[config.mk]
export PLATFORM = asap7
export DESIGN_NAME = prach_reshape_nch
export DESIGN_NICKNAME = d
export VERILOG_FILES = /design/src/rtl/prach_reshape_pkg.sv /design/src/rtl/prach_delay.sv /design/src/rtl/prach_reshape_rot.sv /design/src/rtl/prach_reshape_nch.sv
export SDC_FILE = /design/constraint.sdc
export NUM_CORES = 1
export LEC_CHECK = 0
export ABC_AREA = 1
export BUFFER_PORTS_ARGS = -buffer_cell BUFx2_ASAP7_75t_R
export CELL_PAD_IN_SITES_DETAIL_PLACEMENT = 1
export CELL_PAD_IN_SITES_GLOBAL_PLACEMENT = 1
export CORE_ASPECT_RATIO = 0.8
export CORE_MARGIN = 2.5
export CORE_UTILIZATION = 30
export CORNER = TC
export DETAILED_ROUTE_END_ITERATION = 10
export PLACE_DENSITY_LB_ADDON = 0.1
export RECOVER_POWER = 100
export SETUP_SLACK_MARGIN = 10.0
export SLEW_MARGIN = 10
export SYNTH_ARGS = -nofsm -noshare
export SYNTH_HDL_FRONTEND = slang
export SYNTH_SLANG_ARGS = --single-unit
[constraint.sdc]
# times in ps, capacitances in fF
create_clock -name clk -period 320 [get_ports clk]
set_clock_uncertainty 10 [all_clocks]
set_input_delay 48 -clock clk [delete_from_list [all_inputs] [get_ports clk]]
set_output_delay 48 -clock clk [all_outputs]
set_load 2 [all_outputs]
[src/rtl/prach_reshape_pkg.sv]
// Shared types and sizing helpers for the PRACH N-lane corner turn.
// Used by prach_reshape_nch and its sub-modules.
package prach_reshape_pkg;

    typedef enum logic {
        IDLE = 1'b0,
        RUN  = 1'b1
    } state_e;

    function automatic int blk_w(input int lanes);
        return (lanes <= 2) ? 1 : $clog2(lanes);
    endfunction

    function automatic int idx_w(input int size);
        return $clog2(size) + 1;
    endfunction

    function automatic int lat(input int lanes, input int size);
        return (lanes - 1) * size + 1;
    endfunction

endpackage

[src/rtl/prach_delay.sv]
// Plain shift-register delay line; DELAY=0 degenerates to a wire.
// Contents are deliberately not reset.
module prach_delay #(
    parameter int WIDTH = 16,
    parameter int DELAY = 1
) (
    input  logic             clk,
    input  logic [WIDTH-1:0] i_data,
    output logic [WIDTH-1:0] o_data
);

    generate
        if (DELAY == 0) begin : g_wire
            logic w_unused_clk;
            assign w_unused_clk = clk;
            assign o_data       = i_data;
        end else begin : g_sr
            logic [WIDTH-1:0] r_sr [DELAY];
            always_ff @(posedge clk) begin
                r_sr[0] <= i_data;
                for (int i = 1; i < DELAY; i++)
                    r_sr[i] <= r_sr[i-1];
            end
            assign o_data = r_sr[DELAY-1];
        end
    endgenerate

endmodule

[src/rtl/prach_reshape_rot.sv]
// Combinational lane rotator: out[l] = in[(amt - l) mod LANES],
// or out[l] = in[l] where the per-lane identity bit is set.
module prach_reshape_rot #(
    parameter int LANES = 2,
    parameter int WIDTH = 16,
    parameter int AW    = 1
) (
    input  logic [LANES*WIDTH-1:0] i_data,
    input  logic [AW-1:0]          i_amt,
    input  logic [LANES-1:0]       i_ident,
    output logic [LANES*WIDTH-1:0] o_data
);

    always_comb begin
        o_data = '0;
        for (int l = 0; l < LANES; l++) begin
            for (int s = 0; s < LANES; s++) begin
                if (i_ident[l] ? (s == l)
                               : (int'(i_amt) == (s + l) % LANES))
                    o_data[l*WIDTH +: WIDTH] = i_data[s*WIDTH +: WIDTH];
            end
        end
    end

endmodule

[src/rtl/prach_reshape_nch.sv]
// N-lane PRACH block transpose with run-time bypass and gap detection.
// Status counters are added when PRACH_RESHAPE_STATUS_EN is defined.
module prach_reshape_nch
    import prach_reshape_pkg::*;
#(
    parameter int LANES = 2,
    parameter int SIZE  = 8,
    parameter int WIDTH = 16
) (
    input  logic                      clk,
    input  logic                      rst,
    input  logic [LANES*WIDTH-1:0]    din,
    input  logic                      din_dv,
    input  logic                      sync_in,
    input  logic                      cfg_bypass,
    output logic [LANES*WIDTH-1:0]    dout,
    output logic                      dout_dv,
    output logic [blk_w(LANES)-1:0]   dout_blk,
    output logic [idx_w(SIZE)-1:0]    dout_idx,
    output logic                      sync_out,
    output logic                      err_gap
`ifdef PRACH_RESHAPE_STATUS_EN
    ,
    output logic [15:0]               sts_frames,
    output logic [15:0]               sts_gaps
`endif
);

    localparam int BW  = blk_w(LANES);
    localparam int IW  = idx_w(SIZE);
    localparam int LAT = lat(LANES, SIZE);
    localparam int CW  = 2 + BW + IW;
    localparam logic [BW-1:0] BLK_LAST = BW'(LANES - 1);
    localparam logic [IW-1:0] IDX_LAST = IW'(SIZE - 1);

    state_e            r_state;
    logic [BW-1:0]     r_blk;
    logic [IW-1:0]     r_idx;
    logic              r_err;
    logic [BW-1:0]     r_ph_blk;
    logic [IW-1:0]     r_ph_idx;
    logic              r_byp_cur;
    logic              r_byp_prev;
    logic [CW-1:0]     r_cpipe [LAT];
    logic [LANES*WIDTH-1:0] r_dout;

    logic              w_start;
    logic              w_cur_fin;
    logic [BW-1:0]     w_cur_blk, w_nxt_blk;
    logic [IW-1:0]     w_cur_idx, w_nxt_idx;
    logic [BW-1:0]     w_ph_blk, w_ph_nblk;
    logic [IW-1:0]     w_ph_idx, w_ph_nidx;
    logic              w_bnd;
    logic              w_byp_new, w_byp_old;
    logic [LANES-1:0]  w_ident;
    logic [BW-1:0]     w_ctl_blk;
    logic [IW-1:0]     w_ctl_idx;
    logic              w_frame_done;
    logic [LANES*WIDTH-1:0] w_pre, w_rot, w_post;

    always_comb begin
        w_start   = din_dv && (sync_in || r_state == IDLE);
        w_cur_blk = w_start ? '0 : r_blk;
        w_cur_idx = w_start ? '0 : r_idx;
        w_cur_fin = (w_cur_blk == BLK_LAST) && (w_cur_idx == IDX_LAST);
        w_nxt_idx = (w_cur_idx == IDX_LAST) ? '0 : w_cur_idx + IW'(1);
        w_nxt_blk = w_cur_blk;
        if (w_cur_idx == IDX_LAST)
            w_nxt_blk = (w_cur_blk == BLK_LAST) ? '0 : w_cur_blk + BW'(1);
        w_ctl_blk = din_dv ? w_cur_blk : '0;
        w_ctl_idx = din_dv ? w_cur_idx : '0;
    end

    // Free-running burst phase: keeps the tail of a frame rotating after
    // the input counters have returned to IDLE.
    always_comb begin
        w_ph_blk  = w_start ? '0 : r_ph_blk;
        w_ph_idx  = w_start ? '0 : r_ph_idx;
        w_bnd     = (w_ph_blk == '0) && (w_ph_idx == '0);
        w_ph_nidx = (w_ph_idx == IDX_LAST) ? '0 : w_ph_idx + IW'(1);
        w_ph_nblk = w_ph_blk;
        if (w_ph_idx == IDX_LAST)
            w_ph_nblk = (w_ph_blk == BLK_LAST) ? '0 : w_ph_blk + BW'(1);
        w_byp_new = w_start ? cfg_bypass : r_byp_cur;
        w_byp_old = w_bnd ? r_byp_cur : r_byp_prev;
        // Lanes above the phase still belong to the previous frame.
        for (int l = 0; l < LANES; l++)
            w_ident[l] = (BW'(l) <= w_ph_blk) ? w_byp_new : w_byp_old;
    end

    always_ff @(posedge clk or posedge rst) begin
        if (rst) begin
            r_state <= IDLE;
            r_blk   <= '0;
            r_idx   <= '0;
            r_err   <= 1'b0;
        end else begin
            r_err <= 1'b0;
            unique case (r_state)
                IDLE: begin
                    if (din_dv) begin
                        r_state <= w_cur_fin ? IDLE : RUN;
                        r_blk   <= w_nxt_blk;
                        r_idx   <= w_nxt_idx;
                    end
                end
                RUN: begin
                    if (!din_dv) begin
                        r_state <= IDLE;
                        r_blk   <= '0;
                        r_idx   <= '0;
                        r_err   <= 1'b1;
                    end else if (w_cur_fin) begin
                        r_state <= IDLE;
                        r_blk   <= '0;
                        r_idx   <= '0;
                    end else begin
                        r_blk   <= w_nxt_blk;
                        r_idx   <= w_nxt_idx;
                    end
                end
                default: r_state <= IDLE;
            endcase
        end
    end

    always_ff @(posedge clk or posedge rst) begin
        if (rst) begin
            r_ph_blk   <= '0;
            r_ph_idx   <= '0;
            r_byp_cur  <= 1'b0;
            r_byp_prev <= 1'b0;
        end else begin
            r_ph_blk   <= w_ph_nblk;
            r_ph_idx   <= w_ph_nidx;
            r_byp_cur  <= w_byp_new;
            r_byp_prev <= w_byp_old;
        end
    end

    always_ff @(posedge clk or posedge rst) begin
        if (rst) begin
            for (int i = 0; i < LAT; i++)
                r_cpipe[i] <= '0;
        end else begin
            r_cpipe[0] <= {din_dv, w_start, w_ctl_blk, w_ctl_idx};
            for (int i = 1; i < LAT; i++)
                r_cpipe[i] <= r_cpipe[i-1];
        end
    end

    assign {dout_dv, sync_out, dout_blk, dout_idx} = r_cpipe[LAT-1];
    assign err_gap = r_err;

    generate
        for (genvar g = 0; g < LANES; g++) begin : g_lane
            prach_delay #(
                .WIDTH (WIDTH),
                .DELAY (g * SIZE)
            ) u_pre (
                .clk    (clk),
                .i_data (din[g*WIDTH +: WIDTH]),
                .o_data (w_pre[g*WIDTH +: WIDTH])
            );
            prach_delay #(
                .WIDTH (WIDTH),
                .DELAY ((LANES - 1 - g) * SIZE)
            ) u_post (
                .clk    (clk),
                .i_data (w_rot[g*WIDTH +: WIDTH]),
                .o_data (w_post[g*WIDTH +: WIDTH])
            );
        end
    endgenerate

    prach_reshape_rot #(
        .LANES (LANES),
        .WIDTH (WIDTH),
        .AW    (BW)
    ) u_rot (
        .i_data  (w_pre),
        .i_amt   (w_ph_blk),
        .i_ident (w_ident),
        .o_data  (w_rot)
    );

    always_ff @(posedge clk)
        r_dout <= w_post;

    assign dout = r_dout;

    assign w_frame_done = dout_dv && (dout_blk == BLK_LAST)
                          && (dout_idx == IDX_LAST);

`ifdef PRACH_RESHAPE_STATUS_EN
    logic [15:0] r_frames;
    logic [15:0] r_gaps;

    always_ff @(posedge clk or posedge rst) begin
        if (rst) begin
            r_frames <= '0;
            r_gaps   <= '0;
        end else begin
            if (w_frame_done)
                r_frames <= r_frames + 16'd1;
            if (r_err && r_gaps != 16'hFFFF)
                r_gaps <= r_gaps + 16'd1;
        end
    end

    assign sts_frames = r_frames;
    assign sts_gaps   = r_gaps;
`else
    logic w_unused_done;
    assign w_unused_done = w_frame_done;
`endif

endmodule

### Word level (Yosys, flattened, before mapping)

Memory sizes are Yosys's and may differ from the RTL's. A register that Yosys moved wholly into a read port is not among the register bits.
Index checks and enable logic that the tools add are counted.

| word-level totals | value |
|---|---|
| memory bits (writable) | 256 |
| logic and storage cells | 71 |
| output and inout port bits | 40 |
| memories kept | 2 |
| input bits | 37 |
| ROM bits | 0 |
| bits in latches | 0 |
| register bits | 109 |

| operators by class | value |
|---|---|
| bitwise logic cells | 3 |
| divide/modulo/power cells | 0 |
| equality and inequality tests | 3 |
| multiply operators | 0 |
| reduce and logical (&&, ||, !) cells | 5 |
| mux-type cells | 35 |
| shift operators | 0 |
| $lt $le $gt $ge | 1 |
| add/sub/neg operators | 4 |

Memory list:

| memory | words | bits a word | read ports | clocked after Yosys merged registers in | write ports | RTL line | RTL |
|---|---|---|---|---|---|---|---|
| g_lane[0].u_post.g_sr.r_sr | 8 | 16 | 8 | 1 | 8 | prach_delay.sv:18 | `logic [WIDTH-1:0] r_sr [DELAY];` |
| g_lane[1].u_pre.g_sr.r_sr | 8 | 16 | 8 | 0 | 8 | prach_delay.sv:18 |  |

Operators with widths:

| cell | count |
|---|---|
| $mux 16 | 4 |
| $mux 4 | 8 |
| $mux 1 | 21 |
| $add 4x1->4 const B | 2 |
| $eq 4x3->1 const B | 2 |
| $pmux 4 s2 | 1 |
| $logic_not 4->1 | 1 |
| $logic_and 1x1->1 | 3 |
| $not 1->1 | 3 |
| $add 1x1->1 const B | 2 |
| $ne 2x2->1 const B | 1 |
| $pmux 1 s2 | 1 |
| $le 1x1->1 const A | 1 |
| $logic_or 1x1->1 | 1 |

### Depth between registers and ports, before layout

| depth | value |
|---|---|
| word-level depth | 11 |
| depth in mapped cells | 7 |
| depth with buffers taken out | 6 |

### Cells and area by module

From an unflattened synthesis, not the netlist that was laid out.

| unflattened totals | value |
|---|---|
| cell total of the unflattened synthesis | 966 |
| area, all modules | 167.160 um2 |

Modules (own cells, without submodules):

| module | cells an instance | instances | seq. area each (um2) | area an instance (um2) |
|---|---|---|---|---|
| prach_delay at g_lane[0].u_post ... | 272 | 2 | 37.325 | 47.822 |
| prach_reshape_nch | 278 | 1 | 38.520 | 49.616 |
| prach_reshape_rot | 112 | 1 | 0.000 | 19.566 |
| prach_delay at g_lane[0].u_pre ... | 16 | 2 | 0.000 | 1.166 |

### Least setup slack after synthesis

OpenSTA, ideal clock, no wires.

| timing | value |
|---|---|
| path kind | reg2reg |
| from | reg r_state |
| to | mem g_lane[0].u_post.g_sr.r_sr[0][0] |
| setup time | 17.5 ps |
| setup slack | 50.2 ps |
| clock period less this slack | 269.8 ps |
| stages on the path, launching flop included | 6 |
| data arrival time | 242.3 ps |
| data required time | 292.5 ps |
| buffers on the path | 1 |
| cell sequence | DFFASRHQNx1 OAI21x1 NAND2x2 NOR2x2 BUFx3 OA21x2 |

RTL lines:

| item | RTL line | RTL |
|---|---|---|
| from (decl) | prach_reshape_nch.sv:36 | `state_e r_state;` |
| from (signal assigned) | prach_reshape_nch.sv:102 | `r_state <= w_cur_fin ? IDLE : RUN;` |
| to (decl) | prach_delay.sv:18 |  |

==> summary.txt <==
Run status
  • Status: completed

Route
  • M4 routed WL: 136 microns
  • DRT Pass-1 Iters: 3
  • M2 Routed Length: 649 microns
  • Drt initial violations: 83
  • Number of routed nets with antenna violations: 0
  • DRC viols: 0
  • Routed vias: 5564
  • M3 wire length: approximately 660 microns
  • Vias per cell: ~4.4
  • Top Layer Used: M5
  • Post-Route WL: 1548 microns
  • Routed length per instance: roughly 1.2 microns

STA
  • Setup violators final: 0
  • Final Hold Viols: 0
  • Setup TNS: 0 ps
  • Slew Limit Headroom: 17.10%
  • Fmax achieved: 3624 MHz
  • RSZ-0062 raised after global routing: false
  • Final Max Tran Viols: 0
  • Min Tclk post-route: 275.9 ps
  • Actual slew at the worst max-slew pin: 265.3 ps
  • Tcrit/Tclk final: 86.22%

Setup path
  • WP data arrival: 340 ps
  • WS Path Type: reg -> reg
  • R2R depth: 7
  • Element type at the critical path start: flop
  • Endpoint class of the critical path: flop
  • R2r endpoint: g_lane[0].u_post.g_sr.r_sr[0][5]$_DFF_P_
  • WP data required: 385 ps
  • Critical R2R Launch: r_state$_DFF_PP0_
  • Crit Path Max Fanout: 44
  • R2r setup slk: between 40 and 50 ps

Clock network
  • Setup Fix Bufs, Post-CTS: 0
  • Root Buffer: BUFx8
  • Register clock-pin slew on the reported worst setup and hold paths: between 15 and 20 ps
  • Clk sink count: 364
  • CTS Buffer Depth: 3
  • Clk Latency, worst-skew pair: 91 ps
  • TritonCTS buffer count: 20
  • Cts repair resizes: 0
  • CTS tree: built
  • Htree depth: 1

Yosys
  • YS warnings: 2
  • FF+latch count, synth: roughly 360
  • Syn Area/Cell: 0.1681 sq um
  • Yosys cell types: 26
  • Top cell type's share of synthesized area: between 60% and 70%
  • Synth area leader: DFFHQNx1
  • Sequential share of the synthesized area: approximately four fifths
  • Post-synthesis cell count: 831
  • Post-synthesis cell area: 139.7 sq um
  • Synth area leaders: DFFHQNx1 60%, DFFASRHQNx1 21%, INVx1 11%, NOR2x1 1.7%, NAND2x1 1.3%

Placed design
  • DPL Wire Length: 976.7 microns
  • IO buf count: 76
  • Placed Cells: about 1.1k
  • RePlAce Congestion: roughly 0.49

Cells and area
  • Share of cells above drive strength 1: 22.35%
  • Layout Nets: 1139
  • Fin cells: 1254
  • Syn-to-layout area delta: 20.76%
  • # diodes: 0
  • Layout fillers: 2385

Die
  • Starting Density: a little under a third
  • Die Footprint: 707.6 sq um
  • Rows: 70
  • Die width: slightly below 30 microns
  • Placeable Area: roughly 460 sq um
  • Die height: 24.30 microns
  • # IOs: 77

Global route
  • First-pass GRT wire length: 2558 microns
  • Vias in the first global route: 5497
  • Largest net degree at the start of global routing: 57
  • GRT overflow: 0
  • Global Route Usage Sum: around 2.7%

Run
  • Max Cap Viol: 0

Min path
  • Hold Path Cell Cnt: 4
  • Hold Path Sink: r_ph_blk$_DFF_PP0_
  • Worst hold-check path type: in -> reg
  • Hold Startpoint: sync_in

Power
  • VDD IR-drop max: 3794 uV
  • Leak: between 100 and 150 nW
  • Cell area power density: 15320 nW/um^2
  • Total Power: 2.584 mW
kinds of logic (layout without fill, tap and decap cells):
group / after synthesis / in the layout / share of synthesized area [%]
flip-flops: 364 / 364 / 80.76
AO/OA/AOI/OAI: 47 / 47 / 3.518
buffers and inverters: 360 / 568 / 11.75
other: 1 / 76 / 0.03132
AND/OR/NAND/NOR: 57 / 57 / 3.706
XOR/XNOR: 2 / 2 / 0.2297
Yosys cell counts:
cell type / n
INVx1: 348
AND2x2: 3
AO21x2: 4
OR2x2: 1
NAND2x1: 21
NAND3x1: 1
BUFx3: 3
DFFHQNx1: 288
XNOR2x2: 2
NAND2x2: 1
OR3x1: 1
DFFASRHQNx1: 76
BUFx2: 4
INVx2: 1
AOI21x1: 1
TIEHIx1: 1
OA21x2: 17
OAI22x1: 2
AO21x1: 15
OA211x2: 1
NOR2x1: 27
OAI21x1: 5
BUFx6f: 4
NOR2x2: 1
AOI211x1: 2
AND3x1: 1
layer usage:
layer / track usage (%) / vias up
M4: 1.547 / 73
M5: 1.083 / 0
M3: 5.091 / 138
M6: 0 / 0
M2: 5.808 / 2690
M1: - / 2663
M7: 0 / -
state kept, by name, summed over array words and instances, names as in the netlist:
register                 flops
dout                        32
dout_blk                     1
dout_dv                      1
dout_idx                     4
err_gap                      1
g_lane.u_post.g_sr.r_sr    128
g_lane.u_pre.g_sr.r_sr     128
r_blk                        1
r_byp_cur                    1
r_cpipe                     56
r_idx                        4
r_ph_blk                     1
r_ph_idx                     4
r_state                      1
sync_out                     1
cell type report:
cell class | count | area, sq um | area share [%]
clock buffer | 30 | 8.894 | 5.273
clock inverter | 4 | 0.3353 | 0.1988
inverter | 349 | 15.27 | 9.051
multi-input combinational | 106 | 10.41 | 6.172
sequential | 364 | 112.8 | 66.87
tap | 140 | 4.082 | 2.420
tie | 76 | 3.324 | 1.971
timing repair buffer | 185 | 13.56 | 8.039
placed cells by master, fill, tap and decap left out, types with 2 or more instances in the layout:
master       count
TIEHIx1         76
INVx1          349
BUFx16f         18
DFFASRHQNx1     76
BUFx8            3
XNOR2x2          2
OA21x2          17
BUFx2          184
BUFx24           4
INVx3            2
AOI211x1         2
NAND2x1         21
AO21x2           4
DFFHQNx1       288
NOR2x1          27
AND2x2           3
OAI22x1          2
BUFx4f           2
OAI21x1          5
AO21x1          15
BUFx10           3
where the power goes:
part | switching (mW) | leakage, nW | internal, mW | total [mW]
logic | 0.0840 | 31.8 | 0.0715 | 0.155
clock network | 0.451 | 14.4 | 0.598 | 1.05
registers | 0.0332 | 77.8 | 1.35 | 1.38
worst max-delay path by stage:
| stage | startpoint | to | slack, ps | depth (start not counted) |
|---|---|---|---|---|
| 2_1_floorplan | r_state$_DFF_PP0_ | g_lane[0].u_post.g_sr.r_sr[0][0]$_DFF_P_ | 50 | 5 |
| 4_1_cts | r_state$_DFF_PP0_ | g_lane[0].u_post.g_sr.r_sr[0][5]$_DFF_P_ | 47 | 7 |
| 6_report | r_state$_DFF_PP0_ | g_lane[0].u_post.g_sr.r_sr[0][5]$_DFF_P_ | 44 | 7 |
| 5_1_grt | r_state$_DFF_PP0_ | g_lane[0].u_post.g_sr.r_sr[0][5]$_DFF_P_ | 32 | 7 |
| 3_5_place_dp | r_state$_DFF_PP0_ | g_lane[0].u_post.g_sr.r_sr[0][4]$_DFF_P_ | 61 | 6 |
| 3_3_place_gp | din_dv | g_lane[0].u_post.g_sr.r_sr[0][5]$_DFF_P_ | 63 | 7 |
per-stage QoR:
| stage | hold slack, ps | setup WS [ps] | cell area, sq um | utilization [%] |
|---|---|---|---|---|
| floorplan | 27.39 | 50.24 | 142.9 | - |
| global placement | 32.37 | 63.37 | 152.0 | 33.39 |
| detailed placement | 32.84 | 61.32 | 152.0 | 33.39 |
| CTS | 0.2468 | 46.56 | 168.9 | 37.09 |
| global route | 0.2211 | 31.51 | 168.7 | 37.05 |
| finish | 1.995 | 44.09 | 168.7 | 37.05 |
what timing repair did:
action                     in CTS  in global routing
hold buffers                  105                  0
hold endpoints to repair       74                  0
setup endpoints to repair       0                  0
worst max-delay path, cell delays in order (launching register included):
cell	delay (ps)
DFFASRHQNx1	79
OAI21x1	25
NAND2x2	20
NOR2x2	14
BUFx6f	33
NAND2x1	23
OA21x2	24
BUFx2	17
Note: power is estimated with default switching activity, not from simulation.
